### src/rtl/result_drain_collector.sv
// Result-side collector for the 4x4 systolic PE array: drains the four row
// streams into a local tile and hands it downstream one row per valid/ready beat.
module result_drain_collector #(
  parameter int DW      = 8,
  parameter int OUT_LAT = 1
) (
  input  logic            clk,
  input  logic            rstn,
  input  logic            start,
  output logic            OutputSign,
  input  logic [DW-1:0]   shift_in_0,
  input  logic [DW-1:0]   shift_in_1,
  input  logic [DW-1:0]   shift_in_2,
  input  logic [DW-1:0]   shift_in_3,
  output logic            res_valid,
  input  logic            res_ready,
  output logic [4*DW-1:0] res_data,
  output logic [1:0]      res_row,
  output logic            res_last,
  output logic            busy,
  output logic            done
);

  typedef enum logic [1:0] {IDLE, DRAIN, FLUSH, SEND} state_t;

  // Last value of the shared counter while in FLUSH.
  localparam logic [1:0] FLUSH_LAST = (OUT_LAT > 0) ? 2'(OUT_LAT - 1) : 2'd0;

  state_t        state, state_nxt;
  logic [1:0]    drain_cnt;
  logic [1:0]    cap_cnt;
  logic [1:0]    row_cnt;
  logic          cap_en;
  logic          xfer;
  logic [DW-1:0] row_in [4];
  logic [DW-1:0] tile   [4][4];

  always_comb begin
    row_in[0] = shift_in_0;
    row_in[1] = shift_in_1;
    row_in[2] = shift_in_2;
    row_in[3] = shift_in_3;
  end

  // NOTE: state and counters use non-blocking assignments so every flop
  // samples the pre-edge values of its neighbours.
  always_ff @(posedge clk or negedge rstn) begin
    if (!rstn) state <= IDLE;
    else       state <= state_nxt;
  end

  // NOTE: every output of this block gets a default first so no path through
  // the case statement leaves a signal unassigned and infers a latch.
  always_comb begin
    state_nxt  = state;
    OutputSign = 1'b0;
    res_valid  = 1'b0;
    busy       = (state != IDLE);
    unique case (state)
      IDLE:  if (start) state_nxt = DRAIN;
      DRAIN: begin
        OutputSign = 1'b1;
        if (drain_cnt == 2'd3) state_nxt = (OUT_LAT == 0) ? SEND : FLUSH;
      end
      FLUSH: if (drain_cnt == FLUSH_LAST) state_nxt = SEND;
      SEND: begin
        res_valid = 1'b1;
        if (res_ready && row_cnt == 2'd3) state_nxt = IDLE;
      end
      default: state_nxt = IDLE;
    endcase
    xfer     = res_valid && res_ready;
    res_last = res_valid && (row_cnt == 2'd3);
  end

  // One counter serves both DRAIN beats and FLUSH wait cycles; it clears on
  // every state change.
  always_ff @(posedge clk or negedge rstn) begin
    if (!rstn) begin
      drain_cnt <= 2'd0;
    end else if ((state == DRAIN || state == FLUSH) && state_nxt == state) begin
      drain_cnt <= drain_cnt + 2'd1;
    end else begin
      drain_cnt <= 2'd0;
    end
  end

  // Capture window is the OutputSign window delayed by the array's output latency.
  generate
    if (OUT_LAT == 0) begin : g_no_lat
      assign cap_en = OutputSign;
    end else begin : g_lat
      logic [OUT_LAT-1:0] os_dly;
      always_ff @(posedge clk or negedge rstn) begin
        if (!rstn) os_dly <= '0;
        else       os_dly <= (os_dly << 1) | OUT_LAT'(OutputSign);
      end
      assign cap_en = os_dly[OUT_LAT-1];
    end
  endgenerate

  // NOTE: the tile is a small register array that must read as zero after
  // reset, so it is reset like any other flop; a real RAM would not be.
  always_ff @(posedge clk or negedge rstn) begin
    if (!rstn) begin
      cap_cnt <= 2'd0;
      for (int r = 0; r < 4; r++)
        for (int c = 0; c < 4; c++)
          tile[r][c] <= '0;
    end else if (cap_en) begin
      cap_cnt <= cap_cnt + 2'd1;
      for (int k = 0; k < 4; k++)
        tile[k][~cap_cnt] <= row_in[k];  // beat j lands in column 3-j
    end
  end

  always_ff @(posedge clk or negedge rstn) begin
    if (!rstn) begin
      row_cnt <= 2'd0;
      done    <= 1'b0;
    end else begin
      done <= xfer && (row_cnt == 2'd3);
      if (xfer) row_cnt <= row_cnt + 2'd1;
    end
  end

  always_comb begin
    res_row  = row_cnt;
    res_data = '0;
    if (res_valid)
      res_data = {tile[row_cnt][3], tile[row_cnt][2], tile[row_cnt][1], tile[row_cnt][0]};
  end

endmodule

### config.mk
export PLATFORM = asap7
export DESIGN_NAME = result_drain_collector
export DESIGN_NICKNAME = d
export VERILOG_FILES = /design/src/rtl/result_drain_collector.sv
export SDC_FILE = /design/constraint.sdc
export NUM_CORES = 1
export LEC_CHECK = 0
export BUFFER_PORTS_ARGS = -buffer_cell BUFx2_ASAP7_75t_R
export CAP_MARGIN = 10
export CORE_AREA = 1 1 12.3 16.9
export CORNER = TC
export CTS_BUF_LIST = BUFx8_ASAP7_75t_R
export DETAILED_ROUTE_END_ITERATION = 12
export DIE_AREA = 0 0 13.3 17.9
export GPL_TIMING_DRIVEN = 0
export PLACE_DENSITY_LB_ADDON = 0.3
export SLEW_MARGIN = 20
export SYNTH_ARGS = -nofsm -noshare
export SYNTH_HDL_FRONTEND = slang
export SYNTH_SLANG_ARGS = --single-unit
export TNS_END_PERCENT = 50
### constraint.sdc
# times in ps, capacitances in fF
create_clock -name clk -period 296 [get_ports clk]
set_clock_uncertainty 20 [all_clocks]
set_input_delay 44.4 -clock clk [delete_from_list [all_inputs] [get_ports clk]]
set_output_delay 44.4 -clock clk [all_outputs]
set_load 0.5 [all_outputs]
# Word-level counts from Yosys, hierarchy flattened
# Cells that the tools add are included.
# word_totals
input_bits	36
output_inout_bits	39
register_bits	138
elab_cells	65
# classes
mux	18
eq_ne	6
add_sub_neg	3
n_reduce_logical	10
bitwise_logic	3
magnitude_cmp	3
# ops
op	n
32-bit bitwise mux	4
32-bit 2-to-1 mux	3
32-bit binary-select mux with 2-bit select	1
8-bit demux with 2-bit select	1
2-bit 2-to-1 mux	5
2-bit equality test, second input constant	4
8-bit 2-to-1 mux	1
2-bit one-hot mux with 4 select lines	1
2-bit by 1-bit adder with 2-bit output, second input constant	3
3-bit greater-or-equal comparator, second input constant	2
1-bit logical AND	6
2-bit inverter with 3-bit output	2
2-bit logical NOT	2
3-bit by 1-bit < comparator with 1-bit output, second input constant	1
2-bit by 1-bit equality test with 1-bit output, second input constant	1
2-bit equality test	1
1-bit 2-to-1 mux	2
2-bit inverter	1
2-bit nonzero test	1
1-bit logical OR	1

# Depth between registers and ports, before layout
# Gate-level depths: netlist (run 1).
# depth
ltp_word	7
depth_mapped	6
ltp_nobuf	4

# Worst setup path before layout (run 1)
# Ideal clock, no wire load.
# synth_timing
path_type	flip-flop to output port
from	register row_cnt[0] (netlist: res_row[0])
to	output port res_data[27]
slack_ps	36.2
stages_incl_launch_ff	5
required_time_ps	231.6
n_path_buf	2
t_arrival_ps	195.4
cell_sequence	DFFASRHQNx1 > BUFx3 > BUFx2 > OA211x2 > OA21x2
# synth_between
elab_chain_cells	5
# synth_rtl
element	line_no	text
start, declared	32	logic [1:0] row_cnt;
start signal, assigned	123	if (xfer) row_cnt <= row_cnt + 2'd1;
2-bit inverter with 3-bit output (implied by the code)	131	res_data = {tile[row_cnt][3], tile[row_cnt][2], tile[row_cnt][1], tile[row_cnt][0]};
32-bit binary-select mux with 2-bit select	131	
32-bit 2-to-1 mux	-	
32-bit 2-to-1 mux (implied by the code)	131	
32-bit 2-to-1 mux	130	if (res_valid)
end, declared	17	output logic [4*DW-1:0] res_data,
# No other way between the ends. The select of a mux whose other input is x is not followed.

# Worst setup path after layout (run 1)
# layout_timing
from	register row_cnt[0] (netlist: res_row[0])
to	output port res_data[2]
# layout_between
elab_chain_cells	5
# layout_rtl
element	line_no
2-bit inverter with 3-bit output (implied by the code)	131
32-bit binary-select mux with 2-bit select	131
32-bit 2-to-1 mux (2 in series)	-
32-bit 2-to-1 mux	130
# No other way between the ends. The select of a mux whose other input is x is not followed.

==> results.md, run 1 <==
- Status: complete, but fails checks
- Failing checks: negative setup slack
- Slowest CP cell: DFFASRHQNx1
- Non-Filler Instances: 1115
- Die W: 13.3 um
- Reg2reg start: cap_en
- Setup-failing EPs final: 34
- Post-Synthesis Mean Instance Area: 0.147 um2
- Syn. warnings: 1
- Cell mode on critical path: BUFx6f
- Hold Vio Cnt, Final: 0
- Crit path launch type: flip-flop
- I/O pins: 75
- Synth async-reset ratio: 1.00
- Crit Path Max Fanout: 10
- DIE AREA: 238 um2
- Final critical-path share of the clock period: 1.21
- Max Clk Rate: 2.79 GHz
- Num CTS Buffers: 17
- Largest delay share family, worst path: buffers and inverters
- DR pass1 iterations: 4
- Leading area contributor after synthesis: DFFASRHQNx1
- Max-slew headroom at the worst pin: 0.623
- Height of the die: 17.9 um
- Syn-to-layout area delta: 23.0%
- First-pass GRT wire length: 3940 um
- R2R cell count: 5
- Clock period minus worst slack: 359 ps
- Worst Setup EP: res_data[2]
- Crit. End Element: primary output
- Synthesis-stage register bit count: 138
- Worst-path cell chain: BUFx6f -> BUFx6f -> NAND2x1 -> OA211x2 -> OA21x2 -> BUFx2
- Worst setup margin: -62.7 ps
- Post-synth top cells: DFFASRHQNx1, NAND2x1, NOR2x1
- Layout cell share with drive strength beyond 1: 0.400
- Core footprint: 176 um2
- Critical path depth: 6
- Measured slew at the worst slew-check pin: 121 ps
- WHS: 2.63 ps
- Residual DRC: 0
- Worst skew pair latency: 64 ps
- DR vias: 7798
- RSZ-0062 raised after global routing: yes
- H-tree depth: 4
- Sequential share of the synthesized area: 0.503
- Synth top area cells: DFFASRHQNx1, OA211x2, NAND2x1
- Number of global-route vias before repair: 7004
- R2R Setup Slk: 13 ps
- Slowest stage delay, CP: 71 ps
- Slew Limit Fails: 0
- Most frequent cell after synthesis: DFFASRHQNx1
- Max Cap Viol: 0
- Synthesized instance count: 709
- RD Place Congestion: 0.592
- # nets final: 1022
- CP Class: flip-flop to primary output
- CP startpoint: res_row[0]
- Post-route setup TNS: -1886 ps
- Diodes inserted: 0
- Hold crit path type: primary input to flip-flop
- CTS root buf: BUFx8
- Via density: 6.99
- P per Cell Area: 25800 nW/um2
- Routed Antenna Nets: 0
- Final Instance Area: 128 um2
- Detailed Place HPWL: 1880 um
- TritonCTS clock tree: built
- Critical R2R Capture: tile[83]
- Remaining global-route overflow: 0
- Row cnt: 58
- Top-area cell type share of the netlist area: 0.503
- GRT Resource Usage Total: 0.137
- Largest net degree at the start of global routing: 40
- Leakage: 92.0 nW
- I/O Buffers: 74
- Area after DPL: 120 um2
- DRT iter0 DRCs: 173
- Critical path buffers and inverters: 3
- Fin util: 0.727
- Initial core utilization: 0.591
- WP data required: 232 ps
- Drt total wl: 2660 um
- Synth Flop Type: DFFASRHQNx1
- CTS sink cnt: 138
- Max rail drop VDD: 11.0 mV
- Dpl cells: 1039
- Mapped Area: 104 um2
- Post-DR wirelength/cell: 2.38 um
- Worst-path clk slew: 18 ps
- Synth cell types: 25
- CTS Buffer Depth: 2
- WP data arrival: 294 ps
-- cell type report --
| class | instances | area, um2 |
|---|---|---|
| Clock buffer | 17 | 2.97 |
| Clock inverter | 15 | 1.25 |
| Tie cell | 138 | 6.04 |
| Fill cell | 951 | 48.1 |
| Inverter | 73 | 3.27 |
| Multi-Input combinational cell | 446 | 42.5 |
| Timing Repair Buffer | 121 | 9.84 |
| Sequential cell | 138 | 52.3 |
| Buffer | 51 | 6.25 |
| Tap cell | 116 | 3.38 |
-- flip-flops by register name, indices dropped and copies added (netlist names) --
register / cells
cap_cnt: 2
cap_en: 1
res_row: 2
tile: 128
state: 2
drain_cnt: 2
done: 1
-- placed cells by master (no fill, tap or decap), types with 21 or more instances in the layout --
master / instances
AND2x2: 35
AO21x1: 77
NAND2x1: 84
INVx1: 69
DFFASRHQNx1: 138
BUFx3: 21
OA211x2: 65
BUFx2: 122
TIEHIx1: 138
NOR2x1: 80
OA21x2: 55
AO21x2: 32
-- stage by stage --
step           total power (W)  worst slack (ps)
3_5_place_dp           0.00278             -17.2
5_1_grt                0.00338             -70.8
4_1_cts                0.00328             -60.7
3_3_place_gp           0.00276             -17.7
6_report               0.00330             -62.7
2_1_floorplan          0.00241              36.2
-- worst register-to-register path, delay by kind of cell (launching register included) --
kind,cells,stage delay [ps]
DFF,1,83
and+or+nand+nor,2,80
buffers and inverters,2,65
AOI/OAI and AO/OA,1,15
-- metal layers --
metal | vias to the layer above | global-route usage | wire length [um]
M7 | - | 0 | 0
M6 | 0 | 0 | 0
M5 | 0 | 0.0283 | 64
M4 | 59 | 0.0374 | 390
M3 | 696 | 0.302 | 1410
M2 | 4305 | 0.299 | 793
M1 | 2738 | - | -
-- power breakdown --
part	leakage, nW	total [W]	internal [W]	switching, W
clock	5.49	0.000446	0.000217	0.000229
sequential	23.5	0.00111	0.000912	0.000195
combinational	62.9	0.00174	0.000922	0.000822
-- kinds of logic after synthesis --
| family | share of synthesized area |
|---|---|
| buf+inv | 0.0874 |
| simple gates | 0.179 |
| other cells | 0.000421 |
| flops | 0.503 |
| compound gates | 0.227 |
| xor+xnor | 0.00309 |
-- worst min path at each step --
stage,startpoint,depth (start not counted),endpoint
after floorplan,rstn,0,cap_cnt[0]
after global placement,tile[67],2,tile[67]
after detailed placement,rstn,1,state[1]
after CTS,shift_in_3[4],3,tile[12]
after global routing,shift_in_3[4],3,tile[12]
final,shift_in_3[4],3,tile[12]
-- what timing repair did --
action	in CTS	in global routing
endpoints found under the hold margin	124	1
cloned	0	0
endpoints found under the setup margin	35	34
setup buffers	5	1
hold buffers	37	1
gates resized for setup	22	1
pin swaps	1	1
(Power assumes the default switching activity.)
==> inputs of run 2 (changes only) <==
- ABC_AREA: not set -> 1
- CORE_AREA: 1 1 12.3 16.9 -> 1 1 12.5 17.2
- DIE_AREA: 0 0 13.3 17.9 -> 0 0 13.5 18.2
- clock period: 296 -> 350 ps (I/O delays scaled with it)
==> results.md, run 2 <==
- Status: complete, but fails checks
- Failing checks: negative setup slack
- Clock power frac: 0.143 (+0.008)
- CTS Buffer Depth: 2 (unchanged)
- RSZ-0062 raised after global routing: yes
- Post-DR wirelength/cell: 2.25 um (-5.5%)
- Number of global-route vias before repair: 7121 (+1.7%)
- DIE AREA: 246 um2 (+3.2%)
- Post-synth top cells: DFFASRHQNx1, OAI21x1, NAND2x1
- Synth top area cells: DFFASRHQNx1, OAI21x1, AOI21x1
- Die W: 13.5 um (+1.5%)
- CP Class: flip-flop to primary output
- P per Cell Area: 20200 nW/um2 (-22%)
- Mapped Area: 108 um2 (+4.2%)
- Initial core utilization: 0.594 (+0.00269)
- Diodes inserted: 0 (unchanged)
- Largest reg by FF count: tile
- Dpl cells: 1046 (+0.67%)
- P_int: 0.00151 W (-27%)
- Synth async-reset ratio: 1.00 (unchanged)
- GRT Resource Usage Total: 0.131 (-0.00591)
- Layout cell share with drive strength beyond 1: 0.210 (-0.190)
- Worst setup margin: -4.21 ps (+58.5 ps)
- I/O pins: 75 (unchanged)
- Switch Pwr: 0.00116 W (-7.3%)
- Max-slew headroom at the worst pin: 0.686 (+0.0635)
- Slowest stage delay, CP: 65 ps (-6 ps)
- Core footprint: 182 um2 (+3.7%)
- Residual DRC: 0 (unchanged)
- Measured slew at the worst slew-check pin: 100 ps (-20.3 ps)
- Post-Synthesis Mean Instance Area: 0.151 um2 (+3.3%)
- Critical path buffers and inverters: 3 (unchanged)
- Detailed Place HPWL: 1900 um (+0.90%)
- Largest register FFs: 128 (unchanged)
- Syn. warnings: 1 (unchanged)
- WHS: 0.239 ps (-2.39 ps)
- Hold Vio Cnt, Final: 0 (unchanged)
- Filler Cell Count: 972 (+2.2%)
- Via density: 6.82 (-2.5%)
- First-pass GRT wire length: 3860 um (-2.0%)
- Max Clk Rate: 2.82 GHz
- Largest delay share family, worst path: buffers and inverters
- Commonest cells after routing, fill and taps aside: DFFASRHQNx1, TIEHIx1, OAI21x1
- Routed Antenna Nets: 0 (unchanged)
- Synthesis-stage register bit count: 138 (unchanged)
- Dpl ws: 43.2 ps (+60.4 ps)
- I/O Buffers: 74 (unchanged)
- Drt total wl: 2510 um (-5.4%)
- Non-Filler Instances: 1116 (+0.090%)
- Hold crit path type: primary input to flip-flop
- Sequential share of the synthesized area: 0.483 (-0.0201)
- CTS sink cnt: 138 (unchanged)
- Clock period minus worst slack: 354 ps
- Net Sw Frac: 0.434 (+0.0563)
- Gr busiest metal: M3
- Synth cell types: 22 (-12%)
- M2 GRT Util: 0.284 (-0.0154)
- Crit path launch type: flip-flop
- Largest net degree at the start of global routing: 52 (+30%)
- Comb pwr share: 0.477 (-0.052)
- Slowest CP cell: DFFASRHQNx1
- Final critical-path share of the clock period: 1.01
- Row cnt: 59 (+1.7%)
- DRT iter0 DRCs: 128 (-26%)
- WP data arrival: 282 ps (-13 ps)
- Worst-path cell chain: BUFx3 -> NOR2x2 -> BUFx4f -> AOI22x1 -> AOI21x1 -> BUFx2
- Worst-path clk slew: 18 ps (about the same)
- Top-area cell type share of the netlist area: 0.483 (-0.0201)
- Sequential cell area: 52.3 um2 (unchanged)
- Num CTS Buffers: 17 (unchanged)
- Worst skew pair latency: 64 ps (about the same)
- Slew Limit Fails: 0 (unchanged)
- TritonCTS clock tree: built
- DR vias: 7608 (-2.4%)
- WP data required: 278 ps (+46 ps)
- Synthesized instance count: 715 (+0.85%)
- GRT M3 Usage: 0.296 (-0.00557)
- # nets final: 1022 (unchanged)
- H-tree depth: 4 (unchanged)
- RD Place Congestion: 0.600 (+1.4%)
- Leading area contributor after synthesis: DFFASRHQNx1
- Multi-input gate area: 45.9 um2 (+8.0%)
- Crit. End Element: primary output
- DR pass1 iterations: 4 (unchanged)
- Max rail drop VDD: 6.19 mV (-44%)
- Most frequent cell after synthesis: DFFASRHQNx1
- Remaining global-route overflow: 0 (unchanged)
- Syn-to-layout area delta: 21.6%
- Max Cap Viol: 0 (unchanged)
- GRT M4 Usage: 0.0279 (-0.00948)
- Setup-failing EPs final: 23 (-32%)
- Synth Flop Type: DFFASRHQNx1
- Crit Path Max Fanout: 10 (unchanged)
- Fin util: 0.722 (-0.00501)
- Leakage: 89.1 nW (-3.1%)
- Height of the die: 18.2 um (+1.7%)
- Sequential fraction of design power: 0.380 (+0.044)
- CTS root buf: BUFx8
-- run 2: cell types whose count changed after synthesis, moves of 29 or more --
| cell | before | now |
|---|---|---|
| OAI21x1 | 0 | 129 |
| AOI21x1 | 3 | 88 |
| AO21x1 | 77 | 0 |
| OA211x2 | 65 | 1 |
| OA21x2 | 55 | 3 |
| AND2x2 | 35 | 2 |
| AO21x2 | 32 | 0 |
| AOI22x1 | 0 | 32 |
| INVx1 | 69 | 98 |
-- run 2: worst register-to-register path, stage delays in order, from the launching register on --
cell and delay [ps]:
DFFASRHQNx1 72, INVx2 20, AND3x1 30, BUFx3 36, BUFx6f 37, NAND2x1 17
OAI21x1 9
-- run 2: final cells by class --
| class | instances | area share |
|---|---|---|
| Tap cell | 118 | 0.0261 |
| Tie cell | 138 | 0.0459 |
| Sequential cell | 138 | 0.397 |
| Buffer | 49 | 0.0431 |
| Clock inverter | 12 | 0.00698 |
| Clock buffer | 19 | 0.0253 |
| Multi-Input combinational cell | 425 | 0.349 |
| Timing Repair Buffer | 115 | 0.0720 |
| Inverter | 102 | 0.0345 |
-- run 2: path summary, 6_finish.rpt --
| kind | startpoint | slack (ps) | end | cells past startpoint |
|---|---|---|---|---|
| worst max register to register | cap_en | 87 | tile[51] | 6 |
| worst max-delay path | res_row[0] | -4 | res_data[12] | 6 |
| min in group asynchronous | rstn | 5 | tile[57] | 3 |
| worst min register to register | tile[103] | 36 | tile[103] | 1 |
| max in group asynchronous | rstn | 172 | cap_en | 5 |
| worst min-delay path | shift_in_3[2] | 0.2 | tile[10] | 3 |
-- run 2: repair_timing --
action	4_1_cts	5_1_grt
cloned	3	0
endpoints found under the hold margin	80	8
pin swaps	3	6
endpoints found under the setup margin	32	32
gates resized for setup	10	12
hold buffers	23	9
setup buffers	4	0
-- run 2: per-stage QoR --
step / power [W] / setup TNS (ps) / instance area (um2)
after floorplan: 0.00198 / 0 / 114
after global placement: 0.00222 / 0 / 123
after detailed placement: 0.00224 / 0 / 124
after CTS: 0.00264 / -64.4 / 131
after global routing: 0.00275 / -336 / 132
final: 0.00266 / -43.6 / 132
-- run 2: power by group through the flow --
stage	logic, W	registers (W)	clock network, W
final	0.00127	0.00101	0.000381
after floorplan	0.000976	0.00100	0
after global routing	0.00133	0.00103	0.000396
after global placement	0.00120	0.00102	0
after CTS	0.00125	0.00101	0.000380
after detailed placement	0.00122	0.00102	0
-- run 2: cell families after synthesis --
kind of cell | share of synthesized area
XOR/XNOR | 0.00296
AO/OA/AOI/OAI | 0.281
flip-flops | 0.483
AND/OR/NAND/NOR | 0.140
other | 0.000404
buffers and inverters | 0.0924
-- run 2: metal layers --
metal / share of wire / wire length (um) / vias up
M2: 0.31 / 773 / 4305
M5: 0.021 / 54 / 0
M6: 0 / 0 / 0
M4: 0.11 / 280 / 55
M1: - / - / 2700
M7: 0 / 0 / -
M3: 0.56 / 1410 / 548
==> inputs of run 3 (changes only) <==
--- a/config.mk
+++ b/config.mk
@@ -7,4 +7,5 @@
 export LEC_CHECK = 0
 export ABC_AREA = 1
+export ABC_CLOCK_PERIOD_IN_PS = 350
 export BUFFER_PORTS_ARGS = -buffer_cell BUFx2_ASAP7_75t_R
 export CAP_MARGIN = 10
--- a/constraint.sdc
+++ b/constraint.sdc
@@ -4,3 +4,3 @@
 set_input_delay 52.5 -clock clk [delete_from_list [all_inputs] [get_ports clk]]
 set_output_delay 52.5 -clock clk [all_outputs]
-set_load 0.5 [all_outputs]
+set_load 2 [all_outputs]
==> results.md, run 3 (synthesis results as in run 2) <==
- Status: complete, but fails checks
- Failing checks: negative hold slack, negative setup slack
- Fin util: 0.724 (+0.00200)
- Clock period minus worst slack: 355 ps (+0.834 ps)
- Largest reg by FF count: tile
- I/O pins: 75 (unchanged)
- CTS sink cnt: 138 (unchanged)
- Commonest cells after routing, fill and taps aside: DFFASRHQNx1, TIEHIx1, OAI21x1
- DR vias: 7559 (-0.64%)
- CP Class: flip-flop to primary output
- Filler Cell Count: 969 (-0.31%)
- P per Cell Area: 20600 nW/um2 (+1.8%)
- Die W: 13.5 um (unchanged)
- Slew Limit Fails: 0 (unchanged)
- I/O Buffers: 74 (unchanged)
- Reg2reg start: cap_en
- Area after DPL: 124 um2 (unchanged)
- Hold path startpoint: shift_in_3[2]
- Worst-path clk slew: 18 ps (about the same)
- Final Instance Area: 132 um2 (+0.28%)
- Measured slew at the worst slew-check pin: 99.9 ps (-0.521 ps)
- RD Place Congestion: 0.600 (unchanged)
- Max Cap Viol: 0 (unchanged)
- Setup-failing EPs final: 26 (+13%)
- RSZ-0062 raised after global routing: yes
- CP startpoint: res_row[1]
- Diodes inserted: 0 (unchanged)
- WP data arrival: 283 ps (about the same)
- Detailed Place HPWL: 1900 um (unchanged)
- # nets final: 1022 (unchanged)
- Max-slew headroom at the worst pin: 0.688 (+0.00163)
- Largest net degree at the start of global routing: 52 (unchanged)
- First-pass GRT wire length: 3860 um (about the same)
- Syn-to-layout area delta: 21.9%
- TritonCTS clock tree: built
- Final Power: 0.00272 W (+2.0%)
- Worst setup margin: -5.04 ps (-0.834 ps)
- R2R cell count: 6 (unchanged)
- Max Clk Rate: 2.82 GHz (-0.23%)
- GRT Resource Usage Total: 0.130 (-0.000145)
- Post-route setup TNS: -64.9 ps (-21.3 ps)
- Hold crit path type: primary input to flip-flop
- Critical R2R Capture: tile[118]
- R2R Setup Slk: 86 ps (-2 ps)
- Hold Path Sink: tile[10]
- Row cnt: 59 (unchanged)
- Non-Filler Instances: 1116 (unchanged)
- Leakage: 90.4 nW (+1.4%)
- Crit path launch type: flip-flop
- Layout cell share with drive strength beyond 1: 0.210 (unchanged)
- DIE AREA: 246 um2 (unchanged)
- WP data required: 278 ps (about the same)
- Drt total wl: 2510 um (-0.12%)
- Crit Path Max Fanout: 8 (-2)
- Final critical-path share of the clock period: 1.01 (+0.00238)
- Residual DRC: 0 (unchanged)
- Dpl cells: 1046 (unchanged)
- Initial core utilization: 0.594 (unchanged)
- Routed Antenna Nets: 0 (unchanged)
- DRT iter0 DRCs: 127 (-0.78%)
- Post-DR wirelength/cell: 2.25 um (-0.12%)
- Largest register FFs: 128 (unchanged)
- CTS root buf: BUFx8
- Num CTS Buffers: 17 (unchanged)
- WHS: -0.348 ps (-0.587 ps)
- Via density: 6.77 (-0.64%)
- Height of the die: 18.2 um (unchanged)
- Hold depth: 3 (unchanged)
- Sequential cell area: 52.3 um2 (unchanged)
- DR pass1 iterations: 4 (unchanged)
- Number of global-route vias before repair: 7114 (-0.098%)
- CTS Buffer Depth: 2 (unchanged)
- Crit. End Element: primary output
- Hold Vio Cnt, Final: 1 (+1)
- H-tree depth: 4 (unchanged)
- Worst skew pair latency: 64 ps (about the same)
- Multi-input gate area: 45.9 um2 (unchanged)
- Core footprint: 182 um2 (unchanged)
- Remaining global-route overflow: 0 (unchanged)
- Max rail drop VDD: 6.24 mV (+0.83%)
[run 3: cell count changes in the layout (fill, tap and decap cells not counted)]
cell    delta
BUFx3     +17
BUFx6f     +4
BUFx2     -17
BUFx4f     -4
[run 3: through the flow]
| stage | worst slack (ps) | hold WS (ps) |
|---|---|---|
| after floorplan | 83.1 | 11.3 |
| after global placement | 27.8 | 36.2 |
| after detailed placement | 39.7 | 36.5 |
| after CTS | -6.32 | 0.440 |
| after global routing | -15.4 | 0.0610 |
| final | -5.04 | -0.348 |
[run 3: layout make-up]
class                      count  area share
sequential                   138       0.396
tie                          138      0.0457
buffer                        49      0.0434
inverter                     102      0.0344
clock inverter                12     0.00696
timing repair buffer         115      0.0741
tap                          118      0.0261
multi-input combinational    425       0.348
clock buffer                  19      0.0252
[run 3: worst max-delay path by stage]
stage / to / slack [ps] / depth (start not counted)
5_1_grt: res_data[11] / -15 / 7
3_3_place_gp: drain_cnt[1] / 28 / 1
4_1_cts: res_data[11] / -6 / 7
3_5_place_dp: res_data[12] / 40 / 6
6_report: res_data[5] / -5 / 7
2_1_floorplan: res_data[12] / 83 / 5
[run 3: worst max-delay path, stage by stage, from the launching register on]
cell and delay (ps):
DFFASRHQNx1 60, BUFx6f 25, BUFx12f 17, NOR2x2 28, BUFx6f 31, AOI22x1 15, AOI21x1 15, BUFx3 21
[run 3: per-layer routing]
metal / wire length (um) / track usage / vias to the layer above
M7: 0 / 0 / -
M6: 0 / 0 / 0
M5: 55 / 0.0266 / 0
M4: 289 / 0.0275 / 54
M3: 1400 / 0.296 / 541
M2: 762 / 0.284 / 4264
M1: - / - / 2700
[run 3: timing repair]
action	in CTS	in global routing
setup buffers	4	0
pin swaps	11	12
cloned	3	0
hold buffers	23	9
gates resized for setup	27	16
hold endpoints to repair	80	8
endpoints found under the setup margin	32	32
[run 3: report_power, final]
| group | switching [W] | internal [W] | total, W |
|---|---|---|---|
| Clock | 0.000184 | 0.000196 | 0.000381 |
| Combinational | 0.000808 | 0.000515 | 0.00132 |
| Sequential | 0.000201 | 0.000811 | 0.00101 |
